<file path="src/rtl/fetch_pkg.sv">
// Shared fetch-path constants and the fetch-entry record used by the
// fetch unit, its queues and anything that observes decoded fetch entries.
package fetch_pkg;

  localparam int unsigned        ADDR_W    = 32;
  localparam int unsigned        INSTR_W   = 32;
  localparam logic [ADDR_W-1:0]  RESET_PC  = 32'h0000_0000;
  localparam int unsigned        PC_STEP   = 4;
  localparam logic [INSTR_W-1:0] NOP_INSTR = 32'h0000_0013;

  typedef struct packed {
    logic [ADDR_W-1:0]  pc;
    logic [INSTR_W-1:0] instr;
  } fetch_entry_t;

endpackage

</file>
<file path="src/rtl/fetch_fifo.sv">
// Synchronous FIFO with flush and occupancy count; used both as the PC-tag
// FIFO for outstanding requests and as the instruction queue towards decode.
module fetch_fifo #(
  parameter int unsigned WIDTH = 32,
  parameter int unsigned DEPTH = 4
) (
  input  logic                       clk,
  input  logic                       rst_n,
  input  logic                       flush_i,
  input  logic                       push_i,
  input  logic [WIDTH-1:0]           din_i,
  input  logic                       pop_i,
  output logic [WIDTH-1:0]           dout_o,
  output logic                       full_o,
  output logic                       empty_o,
  output logic [$clog2(DEPTH+1)-1:0] count_o
);
  import fetch_pkg::*;

  localparam int unsigned PW = (DEPTH > 1) ? $clog2(DEPTH) : 1;
  localparam int unsigned CW = $clog2(DEPTH + 1);

  logic [WIDTH-1:0] mem_q [DEPTH];
  logic [PW-1:0]    rd_q, wr_q;
  logic [CW-1:0]    cnt_q;
  logic             do_push, do_pop;

  function automatic logic [PW-1:0] ptr_inc(input logic [PW-1:0] p);
    return (p == PW'(DEPTH - 1)) ? '0 : p + PW'(1);
  endfunction

  assign full_o  = (cnt_q == CW'(DEPTH));
  assign empty_o = (cnt_q == '0);
  assign count_o = cnt_q;
  assign dout_o  = mem_q[rd_q];

  // A push into a full FIFO is accepted only when the head leaves in the same cycle.
  assign do_pop  = pop_i && !empty_o;
  assign do_push = push_i && (!full_o || do_pop);

  always_ff @(posedge clk or negedge rst_n) begin
    if (!rst_n) begin
      rd_q  <= '0;
      wr_q  <= '0;
      cnt_q <= '0;
      for (int unsigned i = 0; i < DEPTH; i++) begin
        mem_q[i] <= '0;
      end
    end else if (flush_i) begin
      rd_q  <= '0;
      wr_q  <= '0;
      cnt_q <= '0;
    end else begin
      if (do_push) begin
        mem_q[wr_q] <= din_i;
        wr_q        <= ptr_inc(wr_q);
      end
      if (do_pop) begin
        rd_q <= ptr_inc(rd_q);
      end
      case ({do_push, do_pop})
        2'b10:   cnt_q <= cnt_q + CW'(1);
        2'b01:   cnt_q <= cnt_q - CW'(1);
        default: cnt_q <= cnt_q;
      endcase
    end
  end

endmodule

</file>
<file path="src/rtl/fetch_unit.sv">
// Sequential instruction fetch with credit-limited memory requests, an
// in-order fetch queue towards decode, and redirect with in-flight drop.
module fetch_unit #(
  parameter int unsigned       ADDR_W   = fetch_pkg::ADDR_W,
  parameter int unsigned       INSTR_W  = fetch_pkg::INSTR_W,
  parameter int unsigned       DEPTH    = 4,
  parameter int unsigned       MAX_OUT  = 4,
  parameter logic [ADDR_W-1:0] RESET_PC = fetch_pkg::RESET_PC,
  parameter int unsigned       PC_STEP  = fetch_pkg::PC_STEP
) (
  input  logic               clk,
  input  logic               reset,
  output logic               imem_req_valid,
  input  logic               imem_req_ready,
  output logic [ADDR_W-1:0]  imem_req_addr,
  input  logic               imem_resp_valid,
  input  logic [INSTR_W-1:0] imem_resp_data,
  input  logic               redirect_valid,
  input  logic [ADDR_W-1:0]  redirect_pc,
  output logic               out_valid,
  input  logic               out_ready,
  output logic [INSTR_W-1:0] out_instr,
  output logic [ADDR_W-1:0]  out_pc,
  output logic [ADDR_W-1:0]  pc
);
  import fetch_pkg::*;

  localparam int unsigned OW = $clog2(MAX_OUT + 1);
  localparam int unsigned QW = $clog2(DEPTH + 1);
  localparam int unsigned SW = ((OW > QW) ? OW : QW) + 1;
  localparam int unsigned EW = ADDR_W + INSTR_W;

  logic [ADDR_W-1:0] pc_q, pc_d;
  logic [OW-1:0]     drop_q, drop_d;
  logic [OW-1:0]     outstanding;
  logic [QW-1:0]     occupancy;
  logic [SW-1:0]     credit_used;
  logic              fire, resp_take, q_pop;
  logic              tag_full, tag_empty, q_full, q_empty;
  logic [ADDR_W-1:0] resp_tag;
  logic [EW-1:0]     q_head;

  // Outstanding requests are tracked by the tag FIFO occupancy itself.
  fetch_fifo #(
    .WIDTH (ADDR_W),
    .DEPTH (MAX_OUT)
  ) u_tag_fifo (
    .clk     (clk),
    .rst_n   (reset),
    .flush_i (1'b0),
    .push_i  (fire),
    .din_i   (pc_q),
    .pop_i   (imem_resp_valid),
    .dout_o  (resp_tag),
    .full_o  (tag_full),
    .empty_o (tag_empty),
    .count_o (outstanding)
  );

  fetch_fifo #(
    .WIDTH (EW),
    .DEPTH (DEPTH)
  ) u_instr_q (
    .clk     (clk),
    .rst_n   (reset),
    .flush_i (redirect_valid),
    .push_i  (resp_take),
    .din_i   ({resp_tag, imem_resp_data}),
    .pop_i   (q_pop),
    .dout_o  (q_head),
    .full_o  (q_full),
    .empty_o (q_empty),
    .count_o (occupancy)
  );

  assign credit_used    = SW'(outstanding) + SW'(occupancy);
  assign imem_req_valid = reset && !redirect_valid && !tag_full
                          && (credit_used < SW'(DEPTH));
  assign imem_req_addr  = pc_q;
  assign pc             = pc_q;
  assign fire           = imem_req_valid && imem_req_ready;

  assign resp_take = imem_resp_valid && (drop_q == '0) && !redirect_valid;

  assign out_valid = !q_empty;
  assign q_pop     = out_valid && out_ready;
  assign out_pc    = q_head[EW-1:INSTR_W];
  assign out_instr = q_head[INSTR_W-1:0];

  // On redirect every request still in flight after this cycle is stale.
  always_comb begin
    pc_d   = pc_q;
    drop_d = drop_q;
    if (redirect_valid) begin
      pc_d   = {redirect_pc[ADDR_W-1:2], 2'b00};
      drop_d = outstanding - OW'(imem_resp_valid);
    end else begin
      if (fire) begin
        pc_d = pc_q + ADDR_W'(PC_STEP);
      end
      if (imem_resp_valid && (drop_q != '0)) begin
        drop_d = drop_q - OW'(1);
      end
    end
  end

  always_ff @(posedge clk or negedge reset) begin
    if (!reset) begin
      pc_q   <= RESET_PC;
      drop_q <= '0;
    end else begin
      pc_q   <= pc_d;
      drop_q <= drop_d;
    end
  end

  a_resp_has_tag : assert property (
    @(posedge clk) disable iff (!reset) imem_resp_valid |-> !tag_empty);

  a_queue_no_overflow : assert property (
    @(posedge clk) disable iff (!reset) resp_take |-> (!q_full || q_pop));

endmodule

</file>
<file path="config.mk">
export PLATFORM = asap7
export DESIGN_NAME = fetch_unit
export DESIGN_NICKNAME = d
export VERILOG_FILES = /design/src/rtl/fetch_pkg.sv /design/src/rtl/fetch_fifo.sv /design/src/rtl/fetch_unit.sv
export SDC_FILE = /design/constraint.sdc
export NUM_CORES = 1
export LEC_CHECK = 0
export BUFFER_PORTS_ARGS = -buffer_cell BUFx4_ASAP7_75t_R
export CAP_MARGIN = 20
export CORE_MARGIN = 1
export CORE_UTILIZATION = 40
export CORNER = TC
export DETAILED_ROUTE_END_ITERATION = 10
export GPL_ROUTABILITY_DRIVEN = 0
export PLACE_DENSITY = 0.6
export SLEW_MARGIN = 5
export SYNTH_ARGS = -nofsm -noshare
export SYNTH_HDL_FRONTEND = slang
export SYNTH_HIERARCHICAL = 1
export SYNTH_MINIMUM_KEEP_SIZE = 0
export SYNTH_SLANG_ARGS = --single-unit
</file>
<file path="constraint.sdc">
# times in ps, capacitances in fF
create_clock -name clk -period 1190 [get_ports clk]
set_clock_uncertainty 5 [all_clocks]
set_input_delay 238 -clock clk [delete_from_list [all_inputs] [get_ports clk]]
set_output_delay 238 -clock clk [all_outputs]
set_load 1 [all_outputs]
</file>
<file path="asap7_excerpts/config.mk">
# Excerpt of asap7/config.mk
# The design's config.mk overrides what is set with ?=.
export DONT_USE_CELLS          = *x1p*_ASAP7* *xp*_ASAP7*
export DONT_USE_CELLS          += SDF* ICG*
export IO_PLACER_H             ?= M4
export IO_PLACER_V             ?= M5
export MIN_ROUTING_LAYER       ?= M2
export MIN_CLK_ROUTING_LAYER   ?= M4
export MAX_ROUTING_LAYER       ?= M7
</file>
<file path="asap7_excerpts/tech.lef">
# Excerpt of asap7/lef/asap7_tech_1x_201209.lef
LAYER M1
  TYPE ROUTING ;
  DIRECTION VERTICAL ;
  PITCH 0.036 ;
  WIDTH 0.018 ;
END M1
LAYER M2
  TYPE ROUTING ;
  DIRECTION HORIZONTAL ;
  WIDTH 0.018 ;
  PITCH 0.045 0.036 ;
END M2
LAYER M3
  TYPE ROUTING ;
  DIRECTION VERTICAL ;
  PITCH 0.036 ;
  WIDTH 0.018 ;
END M3
LAYER M4
  TYPE ROUTING ;
  DIRECTION HORIZONTAL ;
  PITCH 0.048 ;
  WIDTH 0.024 ;
END M4
LAYER M5
  TYPE ROUTING ;
  DIRECTION VERTICAL ;
  PITCH 0.048 ;
  WIDTH 0.024 ;
END M5
LAYER M6
  TYPE ROUTING ;
  DIRECTION HORIZONTAL ;
  PITCH 0.064 ;
  WIDTH 0.032 ;
END M6
LAYER M7
  TYPE ROUTING ;
  DIRECTION VERTICAL ;
  PITCH 0.064 ;
  WIDTH 0.032 ;
  TYPE ROUTING ;
  DIRECTION VERTICAL ;
END M7
# Excerpt of asap7/lef/asap7sc7p5t_28_R_1x_220121a.lef
SITE asap7sc7p5t
  CLASS CORE ;
  SIZE 0.054 BY 0.270 ;
END asap7sc7p5t
</file>
<file path="asap7_excerpts/setRC.tcl">
# Excerpt of asap7/setRC.tcl
# Resistance in kohm and capacitance in fF, per um of wire. Final timing uses extracted values instead.
set_layer_rc -layer M2 -resistance 4.62311E-02 -capacitance 1.84542E-01
set_layer_rc -layer M3 -resistance 3.63251E-02 -capacitance 1.53955E-01
set_layer_rc -layer M4 -resistance 2.03083E-02 -capacitance 1.89434E-01
set_layer_rc -layer M5 -resistance 1.93005E-02 -capacitance 1.71593E-01
set_layer_rc -layer M6 -resistance 1.18619E-02 -capacitance 1.76146E-01
set_layer_rc -layer M7 -resistance 1.25311E-02 -capacitance 1.47030E-01
set_wire_rc -signal -resistance 3.23151E-02 -capacitance 1.73323E-01
set_wire_rc -clock -resistance 5.13971E-02 -capacitance 1.44549E-01
</file>
<file path="asap7_excerpts/cells.lib">
/* Excerpt of the cell library that the flow read, with its values unchanged. It holds, for a
   selection of cell families, the type with the most instances after synthesis. It also covers part
   of the worst setup path after layout. Delay tables are given for some arcs of that path. Of an
   arc's conditions, only those that set its delay on the path are kept. Further tables are
   examples, with their first few index points only. Units and nominal conditions, the same in each
   file, are given once. Everything else is left out. */
/* asap7/lib/NLDM/asap7sc7p5t_AO_RVT_TT_nldm_211120.lib.gz */
library (asap7sc7p5t_AO_RVT_TT_nldm_211120) {
  delay_model : table_lookup;
  capacitive_load_unit (1,ff);
  leakage_power_unit : "1pW";
  time_unit : "1ps";
  voltage_unit : "1V";
  input_threshold_pct_fall : 50;
  input_threshold_pct_rise : 50;
  nom_temperature : 25;
  nom_voltage : 0.7;
  output_threshold_pct_fall : 50;
  output_threshold_pct_rise : 50;
  slew_lower_threshold_pct_fall : 10;
  slew_lower_threshold_pct_rise : 10;
  slew_upper_threshold_pct_fall : 90;
  slew_upper_threshold_pct_rise : 90;
  operating_conditions (PVT_0P7V_25C) {
    process : 1;
    temperature : 25;
    voltage : 0.7;
  }
  lu_table_template (delay_template_7x7_x1) {
    variable_1 : input_net_transition;
    variable_2 : total_output_net_capacitance;
  }
  power_lut_template (power_template_7x7_x1) {
    variable_1 : input_transition_time;
    variable_2 : total_output_net_capacitance;
  }
  cell (AO21x1_ASAP7_75t_R) {
    area : 0.08748;
    leakage_power () {
      value : 121.333;
    }
    pin (Y) {
      direction : output;
      function : "(A1 * A2) + (B)";
      max_capacitance : 46.08;
      timing () {
        related_pin : "B";
        timing_sense : positive_unate;
        timing_type : combinational;
        when : "(!A1 * A2)";
        cell_fall (delay_template_7x7_x1) {
          index_1 ("5, 10, 20, 40, 80, 160, 320");
          index_2 ("0.72, 1.44, 2.88, 5.76, 11.52, 23.04, 46.08");
          values ( \
            "20.81, 23.8612, 29.1279, 38.7999, 57.5879, 94.9455, 169.559", \
            "22.0584, 25.1099, 30.3734, 40.0511, 58.8442, 96.2096, 170.819", \
            "24.6174, 27.6486, 32.9208, 42.6057, 61.4042, 98.7667, 173.379", \
            "28.9417, 32.0751, 37.433, 47.1668, 65.987, 103.329, 177.942", \
            "35.149, 38.4277, 43.9538, 53.8348, 72.8262, 110.203, 184.794", \
            "44.1108, 47.6239, 53.3742, 63.4855, 82.4563, 120.003, 194.66", \
            "57.3373, 61.3034, 67.5283, 77.9373, 96.9572, 134.506, 209.271" \
          );
        }
      }
      internal_power () {
        related_pin : "B";
        when : "(!A1 * !A2)";
        rise_power (power_template_7x7_x1) {
          index_1 ("5, 10");
          index_2 ("0.72, 1.44, 2.88");
          values ( \
            "0.101072, 0.105126, 0.108445", \
            "0.096912, 0.100737, 0.104178" \
          );
        }
      }
    }
    pin (A1) {
      direction : input;
      capacitance : 0.556025;
    }
    pin (A2) {
      direction : input;
      capacitance : 0.57002;
    }
    pin (B) {
      direction : input;
      capacitance : 0.570737;
    }
  }
}
/* asap7/lib/NLDM/asap7sc7p5t_INVBUF_RVT_TT_nldm_220122.lib.gz */
library (asap7sc7p5t_INVBUF_RVT_TT_nldm_211120) {
  cell (INVx1_ASAP7_75t_R) {
    area : 0.04374;
    leakage_power () {
      value : 51.1588;
    }
    pin (Y) {
      direction : output;
      function : "!A";
      max_capacitance : 46.08;
    }
    pin (A) {
      direction : input;
      capacitance : 0.619928;
    }
  }
}
/* asap7/lib/NLDM/asap7sc7p5t_SEQ_RVT_TT_nldm_220123.lib */
library (asap7sc7p5t_SEQ_RVT_TT_nldm_220123) {
  lu_table_template (delay_template_7x7) {
    variable_1 : input_net_transition;
    variable_2 : total_output_net_capacitance;
  }
  power_lut_template (passive_power_template_7x1) {
    variable_1 : input_transition_time;
  }
  cell (DFFASRHQNx1_ASAP7_75t_R) {
    area : 0.37908;
    leakage_power () {
      value : 288.555;
    }
    pin (QN) {
      direction : output;
      function : "IQN";
      max_capacitance : 46.08;
      timing () {
        related_pin : "CLK";
        timing_sense : non_unate;
        timing_type : rising_edge;
        cell_rise (delay_template_7x7) {
          index_1 ("5, 10, 20, 40, 80, 160, 320");
          index_2 ("0.72, 1.44, 2.88, 5.76, 11.52, 23.04, 46.08");
          values ( \
            "51.286, 56.4726, 65.0016, 79.1087, 103.387, 149.391, 240.437", \
            "53.0107, 58.1956, 66.7304, 80.8384, 105.117, 151.12, 242.151", \
            "56.3661, 61.5683, 70.0939, 84.197, 108.496, 154.343, 245.679", \
            "61.9452, 67.1315, 75.668, 89.7751, 114.05, 160.054, 251.087", \
            "69.8395, 75.034, 83.5705, 97.6775, 121.97, 167.944, 259.157", \
            "80.5917, 85.7686, 94.3048, 108.414, 132.658, 178.637, 269.669", \
            "94.6007, 99.7828, 108.309, 122.414, 146.703, 192.672, 283.54" \
          );
        }
      }
    }
    pin (CLK) {
      direction : input;
      capacitance : 0.462899;
      internal_power () {
        when : "(!D * !RESETN * !SETN * !QN)";
        rise_power (passive_power_template_7x1) {
          index_1 ("5, 10, 20");
          values ( \
            "0.267014, 0.264108, 0.259228" \
          );
        }
      }
    }
    pin (D) {
      direction : input;
      capacitance : 0.561679;
    }
    pin (RESETN) {
      direction : input;
      capacitance : 0.73979;
    }
    pin (SETN) {
      direction : input;
      capacitance : 1.07945;
    }
    ff (IQN,IQNN) {
      clear : "!SETN";
      clocked_on : "CLK";
      next_state : "!D";
      preset : "!RESETN";
    }
  }
}
/* asap7/lib/NLDM/asap7sc7p5t_SIMPLE_RVT_TT_nldm_211120.lib.gz */
library (asap7sc7p5t_SIMPLE_RVT_TT_nldm_211120) {
  cell (AND3x1_ASAP7_75t_R) {
    area : 0.08748;
    leakage_power () {
      value : 100.76;
    }
    pin (Y) {
      direction : output;
      function : "(A * B * C)";
      max_capacitance : 46.08;
    }
    pin (A) {
      direction : input;
      capacitance : 0.589755;
    }
    pin (B) {
      direction : input;
      capacitance : 0.553015;
    }
    pin (C) {
      direction : input;
      capacitance : 0.55229;
    }
  }
}
</file>
# Word-level counts from Yosys, hierarchy flattened
# Index checks and enable logic that the tools add are counted.
word_totals:
  register_bits: 433
  inputBits: 70
  out_inout_bits: 130
classes:
  addsub: 12
  n_lt_le_gt_ge: 7
  eq_ne: 10
  muxes: 27
  n_bitwise: 5
  reduce_logical: 32
ops:
  columns: ["op", "count"]
  rows:
  - ["$bwmux W256", 1]
  - ["$mux W64", 3]
  - ["$mux W32", 5]
  - ["$bmux W64 S2", 1]
  - ["$bwmux W128", 1]
  - ["$demux W64 S2", 1]
  - ["$bmux W32 S2", 1]
  - ["$demux W32 S2", 1]
  - ["$add A32 B3 Y32 const B", 1]
  - ["$mux W2", 8]
  - ["$logic_and A1 B1 Y1", 14]
  - ["$eq A2 B2 Y1 const B", 6]
  - ["$ge A3 B3 Y1 const B", 4]
  - ["$not A2 Y3", 4]
  - ["$pmux W3 S2", 2]
  - ["$reduce_bool A2 Y1", 5]
  - ["$logic_not A3 Y1", 3]
  - ["$mux W3", 3]
  - ["$sub A3 B1 Y3 const B", 3]
  - ["$add A2 B1 Y2 const B", 4]
  - ["$add A3 B1 Y3 const B", 2]
  - ["$eq A3 B3 Y1 const B", 2]
  - ["$lt A3 B1 Y1 const B", 2]
  - ["$reduce_bool A3 Y1", 2]
  - ["other kinds (8)", 14]

# Depth between registers and ports, before layout
depth:
  word_depth: 9
  ltp_mapped: 13
  mapped_depth_nobuf: 10

# By module
# Netlist, hierarchy kept.
by_module_without_submodules:
  columns: ["mod", "n_inst", "cells_each", "area_each_um2", "seq_area_each_um2"]
  rows:
  - ["fetch_fifo (u_instr_q)", 1, 1467, 203.872, 99.698]
  - ["fetch_fifo (u_tag_fifo)", 1, 762, 105.749, 51.176]
  - ["fetch_unit", 1, 292, 35.225, 12.510]

# Least setup slack after synthesis
# Ideal clock, no wire load.
synth_timing:
  path_type: "input to register"
  from: "in redirect_valid"
  to: "reg u_tag_fifo/mem_q[74] (netlist bit)"
  setup_time_ps: 18.7
  arrival_time_ps: 577.9
  path_slack_ps: 588.4
  cell_stages: 12
  n_path_buf: 5
  path_cell_list: "BUFx4f -> NOR2x1 -> AND5x1 -> NAND2x1 -> INVx3 -> BUFx6f -> BUFx4f -> BUFx2 -> AND4x1 -> BUFx2 -> AND3x1 -> AO21x2"
synth_via:
  elab_chain_len: 6
synth_rtl:
  columns: ["element", "line", "source"]
  rows:
  - ["start: declaration", "fetch_unit.sv:18", "input logic redirect_valid,"]
  - ["$logic_not A1 Y1", "fetch_unit.sv:77", "assign imem_req_valid = reset && !redirect_valid && !tag_full"]
  - ["$logic_and A1 B1 Y1 (2 in a row)", "fetch_unit.sv:77", null]
  - ["$logic_and A1 B1 Y1", "fetch_unit.sv:78", "&& (credit_used < SW'(DEPTH));"]
  - ["$logic_and A1 B1 Y1", "fetch_unit.sv:81", "assign fire = imem_req_valid && imem_req_ready;"]
  - ["via fire", "fetch_unit.sv:38", "logic fire, resp_take, q_pop;"]
  - ["$logic_and A1 B1 Y1", "fetch_fifo.sv:39", "assign do_push = push_i && (!full_o || do_pop);"]
  - ["end signal: indexed assignment", "fetch_fifo.sv:55", "mem_q[wr_q] <= din_i;"]
  - ["end: declaration", "fetch_fifo.sv:23", "logic [WIDTH-1:0] mem_q [DEPTH];"]
# The timed path passes the listed nets, and every way through them passes these cells.
# A chain may end at the register's enable or synchronous reset.

# Worst setup path in the final report
layout_timing:
  from: "reg u_instr_q.rd_q[0]"
  to: "out out_instr[1]"
layout_via:
  elab_chain_len: 4
layout_rtl:
  columns: ["element", "line", "source"]
  rows:
  - ["start: declaration", "fetch_fifo.sv:24", "logic [PW-1:0] rd_q, wr_q;"]
  - ["start signal: assignment", "fetch_fifo.sv:59", "rd_q <= ptr_inc(rd_q);"]
  - ["$not A2 Y3 (implied by the code)", "fetch_fifo.sv:35", "assign dout_o = mem_q[rd_q];"]
  - ["$bmux W64 S2", "fetch_fifo.sv:35", null]
  - ["$mux W64 (implied by the code) (2 in a row)", "fetch_fifo.sv:35", null]
  - ["end: declaration", "fetch_unit.sv:22", "output logic [INSTR_W-1:0] out_instr,"]
# No other way between the ends. The select of a mux whose other input is x is not followed.

# Use of the excerpt's cells after synthesis
synth_cell_usage:
  columns: ["cell", "count", "total_area_um2"]
  rows:
  - ["DFFASRHQNx1", 431, 163.383]
  - ["INVx1", 349, 15.265]
  - ["AO21x1", 334, 29.218]
  - ["AND3x1", 209, 18.283]
  - ["other types (38)", 1198, 118.696]
  - ["all cells", 2521, 344.846]

# Cell delays on the worst setup path of the routed design
# Extracted parasitics: loads include the wires, and delays are computed at the effective capacitance, not at the whole load.
layout_path_start:
  path_type: "register to output"
  launch_clock_arrival_ps: 98.6
layout_arcs:
  columns: ["cell", "arc", "edges", "input_wire_delay_ps", "in_slew_ps", "fanout", "load_fF", "cell_delay_ps", "out_arrival_ps"]
  rows:
  - ["DFFASRHQNx1", "CLK to QN", "rise to rise", 0.0, 19.3, 27, 25.35, 160.3, 258.9]
  - ["BUFx3", "A to Y", "rise to rise", 8.4, 244.1, 64, 59.33, 117.5, 384.8]
  - ["NAND2x1", "A to Y", "rise to fall", 24.1, 207.9, 1, 0.44, 16.7, 425.5]
  - ["OA211x2", "B to Y", "fall to fall", 0.0, 26.2, 1, 0.63, 40.2, 465.8]
  - ["AO21x1", "B to Y", "fall to fall", 0.0, 16.6, 1, 1.39, 26.5, 492.3]
  - ["BUFx4", "A to Y", "fall to fall", 0.3, 16.5, 1, 1.75, 28.7, 521.3]
layout_capture:
  arrival_time_ps: 521.7
  required_ps: 947.0
  path_slack_ps: 425.3

==> metrics.csv <==
metric,value,unit
GR Util M4,1.87,%
Post-CTS Setup Repair Bufs,0,
drc violations,0,
Syn. warnings,34,
Relative slew margins,7.70,%
Worst Hold Class,register to register,
Tot GR Track Use,10.1,%
worst slew pin tran,295,ps
WL/cell,2.62,um
final slew viol count,0,
status,completed,
leakage power,289,nW
hold_buf cts,0,
Final Hold Viols,0,
Iter 0 DRT Violations,657,
CTS sink count,431,
# Max-Cap Violations,0,
Pwr Density,2640,nW/um2
CTS Buffer Depth,3,
CP max stage cell,DFFASRHQNx1,
num ports,200,
setup TNS,0,ps
Final Non-Filler Cells,3265,
H-tree depth,1,
Design Power,1.02,mW
PortBufs,193,
Initial Util,40.3,%
crit end category,primary output,
Post-Route WL,8540,um
Cells after DPL,3219,
"Core Util, Final",45.0,%
Critical Path AT,522,ps
chip width,31.4,um
Num CTS Buffers,26,
Pre-antenna DRT Iters,4,
Final Hold Slack,64.1,ps
Syn Inst Count,2520,
global-route wire length before repair,12900,um
vias in the first global route,22500,
clk slew on worst S/H paths,19,ps
"slowest stage delay, CP",160,ps
RSZ-0062 raised after global routing,false,
gr ovfl total,0,
GRT M2 Usage,23.8,%
crit start category,register,
final setup fails,0,
nets@finish,3046,
worst-path cell chain,"BUFx3, NAND2x1, OA211x2, AO21x1, BUFx4",
critical path class,register to primary output,
fmax,1310,MHz
Syn Std Cell Area,345,um2
"CP delay by family, top",flip-flops,
n_diodes,0,
Tmin final,765,ps
WP data required,947,ps
post_cts resized,0,
Most Crowded Layer GR,M2,
syn_area_per_cell,0.137,um2
Max IR drop VDD,1330,uV
dpl hpwl,4950,um
via count,25100,
M3 usage,21.9,%
CP Buf/Inv Count,2,
share of cells above drive strength 1,24.2,%
largest net degree at the start of global routing,129,
worst skew pair latency,101,ps
final antenna-violating net count,0,
fin crit share,64.3,%
die area,983,um2
Core Area,855,um2
Vias/cell,7.68,
crit-path max FO,64,
root buf cell,BUFx8,
# rows,108,
CTS tree,built,
Die H,31.4,um
area grow syn2layout,11.6,%
==> layout make-up <==
type	instances	area, um2
inverter	357	15.8
clock buffer	42	10.4
fill	4288	470
tap	271	7.90
sequential	431	163
timing repair buffer	225	23.2
multi-input combinational	1490	144
clock inverter	4	0.569
tie	445	19.5
==> cell usage in the layout, fill, tap and decap left out, types with 6 or more instances in the layout <==
cell / instances
AND2x2: 13
AND3x1: 208
AND4x1: 14
AO21x1: 334
AO21x2: 96
AO221x1: 6
AO32x1: 13
AOI21x1: 102
BUFx16f: 24
BUFx2: 6
BUFx3: 23
BUFx4: 192
BUFx6f: 8
BUFx8: 8
DFFASRHQNx1: 431
INVx1: 348
NAND2x1: 201
NOR2x1: 10
OA211x2: 104
OA21x2: 200
OR2x2: 11
OR3x1: 123
OR4x1: 15
TIEHIx1: 431
TIELOx1: 14
XNOR2x2: 7
==> layer usage <==
layer	part of all wire, %	routed length [um]	up-vias
M1	-	-	8900
M2	38	3240	14500
M3	52	4400	1553
M4	8.6	732	149
M5	1.9	161	0
M6	0	0	0
M7	0	0	-
==> path summary, 6_finish.rpt <==
| path | start | to | slack [ps] | cells past startpoint |
|---|---|---|---|---|
| setup / recovery | u_instr_q/rd_q[0]$_DFFE_PN0P_ | out_instr[1] | 425 | 5 |
| hold / removal | u_instr_q/mem_q[162]$_DFFE_PN0P_ | u_instr_q/mem_q[162]$_DFFE_PN0P_ | 64 | 2 |
| setup reg to reg | u_tag_fifo/count_o[2]$_DFFE_PN0P_ | u_tag_fifo/mem_q[20]$_DFFE_PN0P_ | 533 | 12 |
| hold reg to reg | u_instr_q/mem_q[162]$_DFFE_PN0P_ | u_instr_q/mem_q[162]$_DFFE_PN0P_ | 64 | 2 |
| max in group asynchronous | reset | u_instr_q/mem_q[192]$_DFFE_PN0P_ | 742 | 3 |
| min in group asynchronous | reset | u_instr_q/mem_q[155]$_DFFE_PN0P_ | 133 | 1 |
==> worst register-to-register path: cells and delay by family, from the launching register on <==
family / cells / stage delay (ps)
flops: 1 / 82
compound gates: 1 / 46
simple gates: 5 / 218
buf+inv: 6 / 286
==> registers in the layout, indices dropped and copies added, names as in the netlist, 3 cells and up <==
name and count:
u_instr_q/mem_q 256, u_tag_fifo/mem_q 128, imem_req_addr 30, drop_q 3, u_instr_q/count_o 3, u_tag_fifo/count_o 3
==> report_power, final <==
part / internal (mW) / leakage [nW] / total (mW) / switching (mW)
sequential: 0.347 / 65.9 / 0.386 / 0.0384
combinational: 0.172 / 206 / 0.295 / 0.123
clock: 0.181 / 16.3 / 0.336 / 0.154
total: 0.700 / 289 / 1.02 / 0.316
==> metrics by stage <==
stage / setup slack, ps / area, um2
after floorplan: 588 / 364
after global placement: 374 / 374
after detailed placement: 367 / 374
after CTS: 438 / 385
after global routing: 407 / 385
final: 425 / 385
Note: power is estimated with default switching activity, not from simulation.
